**src/rtl/gnr_node_n.sv**
```systemverilog
// Multi-copy state node: each copy loads apc on every eff-th start strobe,
// flags value changes and keeps a saturating count of applied updates.
module gnr_node_n #(
  parameter int unsigned WIDTH    = 1,
  parameter int unsigned NCOPY    = 2,
  parameter int unsigned STRIDE_W = 4
) (
  input  logic                      clk,
  input  logic                      rst,
  input  logic                      reset_nos,
  input  logic [WIDTH-1:0]          init_state,
  input  logic [NCOPY-1:0]          start,
  input  logic [NCOPY*STRIDE_W-1:0] stride,
  input  logic [NCOPY*WIDTH-1:0]    apc,
  output logic [NCOPY*WIDTH-1:0]    s,
  output logic [NCOPY*WIDTH-1:0]    icos,
  output logic [NCOPY-1:0]          changed,
  output logic [NCOPY*16-1:0]       upd_cnt
);

  localparam int unsigned CNT_W = 16;

  logic [NCOPY*WIDTH-1:0]    s_q, s_d;
  logic [NCOPY*STRIDE_W-1:0] skip_q, skip_d;
  logic [NCOPY-1:0]          chg_q, chg_d;
  logic [NCOPY*CNT_W-1:0]    cnt_q, cnt_d;

  // Per-copy next state; reset_nos outranks start, stride is sampled only on an applied update.
  always_comb begin
    s_d    = s_q;
    skip_d = skip_q;
    chg_d  = '0;
    cnt_d  = cnt_q;
    if (reset_nos) begin
      for (int k = 0; k < int'(NCOPY); k++) begin
        s_d[k*WIDTH +: WIDTH] = init_state;
      end
      skip_d = '0;
      cnt_d  = '0;
    end else begin
      for (int k = 0; k < int'(NCOPY); k++) begin
        if (start[k]) begin
          if (skip_q[k*STRIDE_W +: STRIDE_W] == '0) begin
            s_d[k*WIDTH +: WIDTH] = apc[k*WIDTH +: WIDTH];
            chg_d[k] = (apc[k*WIDTH +: WIDTH] != s_q[k*WIDTH +: WIDTH]);
            // A zero stride behaves as one, so the reload value is max(stride,1)-1.
            if (stride[k*STRIDE_W +: STRIDE_W] == '0) begin
              skip_d[k*STRIDE_W +: STRIDE_W] = '0;
            end else begin
              skip_d[k*STRIDE_W +: STRIDE_W] =
                stride[k*STRIDE_W +: STRIDE_W] - STRIDE_W'(1);
            end
            if (cnt_q[k*CNT_W +: CNT_W] != {CNT_W{1'b1}}) begin
              cnt_d[k*CNT_W +: CNT_W] = cnt_q[k*CNT_W +: CNT_W] + CNT_W'(1);
            end
          end else begin
            skip_d[k*STRIDE_W +: STRIDE_W] =
              skip_q[k*STRIDE_W +: STRIDE_W] - STRIDE_W'(1);
          end
        end
      end
    end
  end

  always_ff @(posedge clk) begin
    if (rst) begin
      s_q    <= '0;
      skip_q <= '0;
      chg_q  <= '0;
      cnt_q  <= '0;
    end else begin
      s_q    <= s_d;
      skip_q <= skip_d;
      chg_q  <= chg_d;
      cnt_q  <= cnt_d;
    end
  end

  assign s       = s_q;
  assign icos    = s_q;
  assign changed = chg_q;
  assign upd_cnt = cnt_q;

endmodule

```
**config.mk**
```make
export PLATFORM = asap7
export DESIGN_NAME = gnr_node_n
export DESIGN_NICKNAME = d
export VERILOG_FILES = /design/src/rtl/gnr_node_n.sv
export SDC_FILE = /design/constraint.sdc
export NUM_CORES = 1
export LEC_CHECK = 0
export ABC_CLOCK_PERIOD_IN_PS = 340
export BUFFER_PORTS_ARGS = -buffer_cell BUFx2_ASAP7_75t_R
export CORE_MARGIN = 2.5
export CORE_UTILIZATION = 55
export CORNER = TC
export CTS_BUF_LIST = BUFx2_ASAP7_75t_R BUFx4_ASAP7_75t_R BUFx8_ASAP7_75t_R
export CTS_CLUSTER_DIAMETER = 25
export DETAILED_ROUTE_END_ITERATION = 10
export GPL_ROUTABILITY_DRIVEN = 0
export GPL_TIMING_DRIVEN = 1
export PLACE_DENSITY = 0.89
export REMOVE_ABC_BUFFERS = 1
export SETUP_SLACK_MARGIN = 50.0
export SLEW_MARGIN = 15
export SYNTH_ARGS = -nofsm -noshare
export SYNTH_HDL_FRONTEND = slang
export SYNTH_SLANG_ARGS = --single-unit
export TNS_END_PERCENT = 10
```
**constraint.sdc**
```tcl
# times in ps, capacitances in fF
create_clock -name clk -period 340 [get_ports clk]
set_clock_uncertainty 10 [all_clocks]
set_input_delay 68 -clock clk [delete_from_list [all_inputs] [get_ports clk]]
set_output_delay 68 -clock clk [all_outputs]
set_load 1 [all_outputs]
```
==> results.toml, run 1 <==
[run_status]
status = "complete, no violations"

[floorplan]
ios = 54
die-area_um2 = 177
die_h_um = 13.3
fp-row-count = 30
die_w_um = 13.3
core_area_um2 = 66.9
initial_core_util_pct = 56.8

[worst_hold_path]
hold_path.class = "in -> reg"
whs_endpoint = "upd_cnt[29]"
hold_path.startpoint = "rst"
whs_path_depth = 3

[global_routing]
gr-total-overflow = 0
grt_pass1_vias = 2777
grt_max_degree = 35
grt_pass1_wl_um = 1260
grt_usage_pct = 5.24

[setup_path]
cpPeakStageDelay_ps = 72
r2r_slack_ps = 53
worstPathCellList = "OR4x1 -> OR4x2 -> NAND2x1 -> AND3x1"
start_kind = "flip-flop"
cp_max_fo = 11
critPathKind = "reg -> reg"
r2r_start = "upd_cnt[27]"
critPathArrivalTime_ps = 321
worstReg2RegEnd = "upd_cnt[19]"
reg2reg_depth = 4
crit_required_ps = 374
slowest_stage = "OR4x2"
cp-end-kind = "flip-flop"

[final_layout]
layout_common_cells = "BUFx2 (58), INVx1 (49), DFFHQNx1 (44)"
layout_commonest_cell = "BUFx2"
drive_above_1_share_pct = 34.5
area.growth.synth_to_final_pct = 17.1
final_nets = 389
antenna_cells = 0
fin_cells = 434

[cts]
clockBufferDepth = 2
cts_root_buf = "BUFx2"
cts_tree = "built"
cts_num_sinks = 44
cts_made_buffers = 5
htreeDepth = 2
clkLatencyLatePin_ps = 57
path_clk_slew_ps = 44

[timing]
min_period_ps = 287
max_freq_mhz = 3480
finalCritPeriodShare_pct = 84.5
slew-limit-headroom_pct = 76.9
rsz0062_at_grt = "yes"
hold_violations = 0
worst_slew_pin_slew_ps = 73.8
worst_slack_ps = 52.8
finalSetupTns_ps = 0
hold_slack_ps = 25.6
setup_viol_count_final = 0
drv_slew = 0

[route]
drt_wl_total_um = 778
drtPass1Iterations = 4
drc = 0
vias = 2998
antenna_left = 0
wl_per_cell_um = 1.79
drtIter0Drc = 86
routed_via_density = 6.91

[synthesis]
syn_area_um2 = 38.0
yosysSeqAreaShare_pct = 33.8
synth.area.top_cells = "DFFHQNx1 (34%), AND3x1 (6.4%), OR4x1 (5.9%)"
ys_warn_count = 1
synthSimpleGateAreaFrac_pct = 32.2
synth_comb_area_leader = "simple AND/OR/NAND/NOR gates"
yosysTopAreaCellShare_pct = 33.8
synth-xor-area-share_pct = 2.11
yosysTopAreaCell = "DFFHQNx1"
synth_compound_area_share_pct = 22.6
synth_fa_ha_area_share_pct = 0
syn_inst = 313
avgSynthCellArea_um2 = 0.121
yosys.cell_types.count = 29
ys_seq_elements = 44

[power]
power.density_nw_per_um2 = 6220
power_uw = 277
ir_drop_v = 0.00195
power.leakage_uw = 0.0406

[job]
maxCapViolations = 0

[placed_design]
portBuffers = 53
pre_cts_ws_ps = 33.3
dp.cells = 420
dp.final_hpwl_um = 635
## power by group
part           internal [uW]  switching, uW
Combinational           18.1           19.0
Clock                   28.1           53.4
Sequential               155           3.02
Total                    201           75.5
## synth_stat cells
library cell and n:
AOI21x1 11, AND5x1 5, INVx1 49, AND2x2 4
BUFx2 12, OR5x1 3, OR4x1 22, BUFx4f 1
NAND3x1 4, BUFx6f 1, DFFHQNx1 44, NAND2x1 8
OA211x2 10, XNOR2x2 5, AND4x1 4, AO211x2 1
NOR2x1 12, BUFx3 3, OAI21x1 11, AND3x1 28
OR3x1 16, OR2x2 6, AOI211x1 1, NOR3x1 9
OA21x2 20, AND3x2 1, AO21x1 18, AO31x2 3
AO22x1 1
## metrics by stage
step                area [um^2]  util, %
floorplan                  36.6        -
global placement           43.2     64.6
detailed placement         43.2     64.6
CTS                        44.2     66.1
global route               44.5     66.5
finish                     44.5     66.5
## repair_timing
action                     in CTS  in global routing
setup endpoints to repair       9                  7
hold buffers                    0                  0
setup buffers                   3                  3
gates resized for setup         1                  0
## layout make-up
class	instances	area, um^2
clock inverters	2	0.175
fillers	362	22.4
flip-flops and latches	44	12.8
inverters	49	2.14
repair buffers	70	5.41
multi-input cells	203	21.7
clock buffers	6	0.539
well taps	60	1.75
## state kept, by name, indices dropped and copies added (netlist names)
signal   flops
icos         2
changed      2
skip_q       8
upd_cnt     32
## critical path: cells and delay by family, from the launching register on
kind             cells  cell delay, ps
AND/OR/NAND/NOR      4             192
flip-flops           1              70
## worst max path at each step
stage                           start           to  slack (ps)
after floorplan           upd_cnt[13]   upd_cnt[1]          46
after global placement    upd_cnt[20]  upd_cnt[19]          39
after detailed placement  upd_cnt[20]  upd_cnt[19]          33
after CTS                 upd_cnt[24]  upd_cnt[19]          50
after global routing      upd_cnt[16]  upd_cnt[23]          47
final                     upd_cnt[27]  upd_cnt[19]          53
## logic make-up (layout without fill, tap and decap cells)
| logic type | count (synthesis) | count (layout) |
|---|---|---|
| DFF | 44 | 44 |
| and+or+nand+nor | 122 | 122 |
| buffers and inverters | 66 | 127 |
| AOI/OAI and AO/OA | 76 | 76 |
| xor gates and xnor gates | 5 | 5 |
## layer usage
layer  track usage (%)  vias to the layer above  routed length [um]  share of wire [%]
M3                10.9                      171                 386                 50
M1                   -                     1218                   -                  -
M2                10.4                     1574                 275                 35
M6                   0                        0                   0                  0
M7                   0                        -                   0                  0
M4                2.71                       35                  88                 11
M5                1.38                        0                  28                3.6
(Power assumes the default switching activity.)
==> run 2, diff against run 1 <==
- ABC_AREA: unset -> 1
- ABC_CLOCK_PERIOD_IN_PS: 340 -> 280
- PLACE_DENSITY: 0.89 -> 0.88
- clock period: 340 -> 280 ps (I/O delays scaled with it)
==> results.toml, run 2 <==
[run_status]
status = "complete, no violations"

[cts]
cts_tree = "built"
cts_num_sinks = 44
clkLatencyLatePin_ps = 55
cts_made_buffers = 5
cts_root_buf = "BUFx2"
htreeDepth = 2
clockBufferDepth = 2
path_clk_slew_ps = 40

[timing]
slew-limit-headroom_pct = 79.0
setup_viol_count_final = 0
hold_violations = 0
rsz0062_at_grt = "yes"
worst_slew_pin_slew_ps = 67.1
min_period_ps = 254
drv_slew = 0
finalCritPeriodShare_pct = 90.6
max_freq_mhz = 3940

[route]
drc = 0
drtIter0Drc = 51
dr_wl_m3_um = 489
m4WireLength_um = 117
routed_via_density = 6.25
vias = 3458
wl_per_cell_um = 1.77
antenna_left = 0
wl_m2_um = 351
drtPass1Iterations = 4
drt_wl_total_um = 979

[final_layout]
fin_cells = 553
largest_reg_flops = 32
area.growth.synth_to_final_pct = 30.1
antenna_cells = 0
layout_common_cells = "NOR2x1 (66), BUFx3 (66), BUFx2 (56)"
drive_above_1_share_pct = 37.9
fill_cells = 344
final_nets = 507

[global_routing]
grt_pass1_vias = 3270
grt_pass1_wl_um = 1530
grt_usage_pct = 6.03
gr-total-overflow = 0
grt_max_degree = 25

[floorplan]
core_area_um2 = 72.8
fp-row-count = 31
initial_core_util_pct = 58.3
die_w_um = 13.8
die_h_um = 13.8
die-area_um2 = 190
ios = 54

[power]
power.leakage_uw = 0.0535
ir_drop_v = 0.00254
power.density_nw_per_um2 = 6750
power_uw = 372

[synthesis]
yosys.cell_types.count = 24
synth.area.top_cells = "DFFHQNx1 (30%), NOR2x1 (14%), AOI21x1 (11%)"
ys_warn_count = 1
avgSynthCellArea_um2 = 0.115
ys_async_sr_fraction_pct = 0
syn_area_um2 = 42.4
yosysSeqAreaShare_pct = 30.2
synth-main-ff-cell = "DFFHQNx1"
ys_seq_elements = 44
yosysTopAreaCell = "DFFHQNx1"
syn_inst = 370
yosysTopAreaCellShare_pct = 30.2
yosysMostFrequentCell = "NOR2x1"
synth_common_cells = "NOR2x1 (69), INVx1 (55), NAND2x1 (47)"

[setup_path]
critPathArrivalTime_ps = 188
crit_required_ps = 214
start_kind = "flip-flop"
cp_max_fo = 2
critPathKind = "reg -> out"
cp-end-kind = "primary output"

[placed_design]
dp.cells = 499
portBuffers = 53
dp.final_hpwl_um = 718

[worst_hold_path]
hold_path.class = "in -> reg"

[job]
maxCapViolations = 0
-- run 2: cell types whose count changed after synthesis, moves of 6 or more --
cell / before / now
OAI21x1: 11 / 23
AND2x2: 4 / 14
OR4x1: 22 / 2
INVx1: 49 / 55
AND3x1: 28 / 12
NOR2x1: 12 / 69
AOI21x1: 11 / 39
NAND2x1: 8 / 47
OA211x2: 10 / 3
OA21x2: 20 / 9
OR3x1: 16 / 5
-- run 2: per-stage QoR --
step	area (um^2)	TNS (ps)	hold slack, ps	worst slack, ps	utilization (%)
6_report	55.2	0	13.7	26.4	75.9
5_1_grt	55.2	0	10.6	20.1	75.9
4_1_cts	53.8	0	12.5	25.5	74.0
3_5_place_dp	49.5	0	57.0	6.16	68.0
3_3_place_gp	49.5	0	55.7	11.1	68.0
2_1_floorplan	41.7	-2079	50.7	-105	-
-- run 2: logic make-up (layout without fill, tap and decap cells) --
logic type,after synthesis,count (layout),synth area share (%)
buffers and inverters,65,186,7.53
XOR/XNOR,3,3,1.13
flip-flops,44,44,30.2
AND/OR/NAND/NOR,165,165,36.4
AO/OA/AOI/OAI,93,93,24.7
-- run 2: routing by layer --
| layer | part of all wire, % | vias up | track usage [%] |
|---|---|---|---|
| M1 | - | 1413 | - |
| M7 | 0 | - | 0 |
| M6 | 0 | 0 | 0 |
| M5 | 2.0 | 0 | 1.21 |
| M2 | 36 | 1815 | 12.5 |
| M3 | 50 | 198 | 12.4 |
| M4 | 12 | 32 | 2.91 |
-- run 2: worst max-delay path, cell delays in order, from the launching register on --
cell and delay [ps]:
DFFHQNx1 69, BUFx3 27, BUFx6f 17, INVx2 6, BUFx3 15
-- run 2: final cells by class --
class                      instances  area (um^2)  area share [%]
clock buffer                       7        0.714            1.29
inverter                          56         2.58            4.67
multi-input combinational        261         26.9            48.8
sequential                        44         12.8            23.2
tap                               62         1.81            3.27
timing repair buffer             123         10.3            18.7
-- run 2: path summary, 6_finish.rpt --
kind,slack [ps],to,depth (start not counted),from
max,26,upd_cnt[17],4,upd_cnt[17]
min,14,skip_q[4],3,stride[4]
max reg2reg,29,upd_cnt[0],7,upd_cnt[8]
min reg2reg,56,skip_q[3],2,skip_q[3]
-- run 2: timing repair --
item / in CTS / in global routing
resized for setup: 18 / 9
pin swaps: 16 / 13
gates cloned: 1 / 0
hold buffers: 0 / 0
endpoints found under the setup margin: 67 / 69
setup buffers: 33 / 13
-- run 2: power breakdown --
| part | switching, uW | internal (uW) |
|---|---|---|
| Clock | 59.1 | 42.2 |
| Sequential | 3.51 | 190 |
| Combinational | 43.8 | 34.0 |
==> run 3, diff against run 2 <==
- CTS_BUF_LIST: BUFx2_ASAP7_75t_R BUFx4_ASAP7_75t_R BUFx8_ASAP7_75t_R -> BUFx16f_ASAP7_75t_R
==> results.toml, run 3 (same netlist as run 2, synthesis figures left out) <==
[timing]
worst_slew_pin_slew_ps = 56.1
drv_slew = 0
min_period_ps = 240
hold_slack_ps = 36.1
rsz0062_at_grt = "yes"
finalSetupTns_ps = 0
slew-limit-headroom_pct = 82.5
setup_viol_count_final = 0
finalCritPeriodShare_pct = 85.9
max_freq_mhz = 4160
hold_violations = 0
worst_slack_ps = 39.6

[global_routing]
grt_pass1_wl_um = 1600
grt_max_degree = 25
grt_usage_pct = 6.30
grt_pass1_vias = 3359
gr-total-overflow = 0

[cts]
path_clk_slew_ps = 12
hold_buffers = 0
htreeDepth = 2
cts_tree = "built"
clockBufferDepth = 2
cts_made_buffers = 5
cts_num_sinks = 44
clkLatencyLatePin_ps = 41
cts_root_buf = "BUFx16f"

[setup_path]
crit_required_ps = 214
slowest_stage = "DFFHQNx1"
critPathArrivalTime_ps = 174
start_kind = "flip-flop"
cpPeakStageDelay_ps = 61
critPathKind = "reg -> out"
cp_max_fo = 3
worstPathCellList = "BUFx3 -> INVx1 -> BUFx2"
cp-end-kind = "primary output"

[power]
ir_drop_v = 0.00382
power_frac_comb_pct = 16.9
internal_power_uw = 354
switching_share_pct = 25.6
power_frac_seq_pct = 41.4
power.leakage_uw = 0.0543
switchingPower_uw = 122
clkPwrFrac_pct = 41.8
power.density_nw_per_um2 = 8520

[final_layout]
layout_commonest_cell = "NOR2x1"
largest_reg_flops = 32
layout_common_cells = "NOR2x1 (66), BUFx3 (65), BUFx2 (54)"
fin_cells = 553
fill_cells = 331
final_nets = 507
drive_above_1_share_pct = 36.7
area.growth.synth_to_final_pct = 31.9
postLayoutCellArea_um2 = 55.9
antenna_cells = 0

[route]
drc = 0
drt_wl_total_um = 1020
antenna_left = 0
wl_per_cell_um = 1.84
m4WireLength_um = 119
vias = 3496
drtIter0Drc = 55
routed_via_density = 6.32
dr_wl_m3_um = 509
wl_m2_um = 364
drtPass1Iterations = 3

[worst_hold_path]
hold_path.class = "in -> reg"

[placed_design]
place_area_um2 = 49.5
pre_cts_ws_ps = 6.16
dp.cells = 499
portBuffers = 53
dp.final_hpwl_um = 718

[floorplan]
die_w_um = 13.8
initial_core_util_pct = 58.3
fp-row-count = 31
core_area_um2 = 72.8
ios = 54
die_h_um = 13.8
die-area_um2 = 190

[job]
maxCapViolations = 0

[run_status]
status = "complete, no violations"
==> run 3: cell count changes in the layout (fill, tap and decap cells not counted), moves of 2 or more <==
cell / previous run / this run
BUFx2: 56 / 54
BUFx16f: 0 / 5
INVx1: 48 / 53
BUFx8: 2 / 0
INVx2: 7 / 5
==> run 3: repair_timing <==
item / 4_1_cts / 5_1_grt
pin swaps: 20 / 13
gates resized for setup: 15 / 1
setup endpoints to repair: 37 / 42
setup buffers: 35 / 10
cloned: 1 / 1
==> run 3: per-stage QoR <==
stage | power [uW] | utilization, %
2_1_floorplan | 249 | -
5_1_grt | 485 | 76.9
6_report | 476 | 76.9
3_5_place_dp | 268 | 68.0
4_1_cts | 472 | 75.5
3_3_place_gp | 267 | 68.0
==> run 3: final cells by class <==
cell class                 instances  area [um^2]  area share [%]
multi-input combinational        261         26.9            48.1
timing repair buffer             123         10.2            18.2
sequential                        44         12.8            22.9
clock buffer                       5         1.60            2.87
inverter                          56         2.49            4.46
clock inverter                     2        0.117           0.208
tap                               62         1.81            3.23
==> run 3: critical path, delay by kind of cell (launching register included) <==
kind / cells / cell delay [ps]
flops: 1 / 61
buf+inv: 3 / 73
==> run 3: path summary, 6_finish.rpt <==
| check | start | to | slack, ps | cells past startpoint |
|---|---|---|---|---|
| setup / recovery | upd_cnt[13] | upd_cnt[13] | 40 | 3 |
| hold / removal | stride[4] | skip_q[4] | 36 | 3 |
| setup reg to reg | skip_q[1] | upd_cnt[0] | 40 | 6 |
| hold reg to reg | skip_q[5] | skip_q[5] | 60 | 3 |
==> run 3: power by group through the flow <==
stage	sequential (uW)	clock, uW	combinational [uW]
floorplan	202	0	47.0
global placement	202	0	64.9
detailed placement	203	0	65.9
CTS	197	199	75.8
global route	197	204	83.6
finish	197	199	80.4
==> run 3: metal layers <==
| layer | up-vias | track usage, % | share of wire, % |
|---|---|---|---|
| M1 | 1413 | - | - |
| M2 | 1864 | 12.7 | 36 |
| M3 | 184 | 13.5 | 50 |
| M4 | 35 | 2.87 | 12 |
| M5 | 0 | 1.15 | 2.5 |
| M6 | 0 | 0 | 0 |
| M7 | - | 0 | 0 |
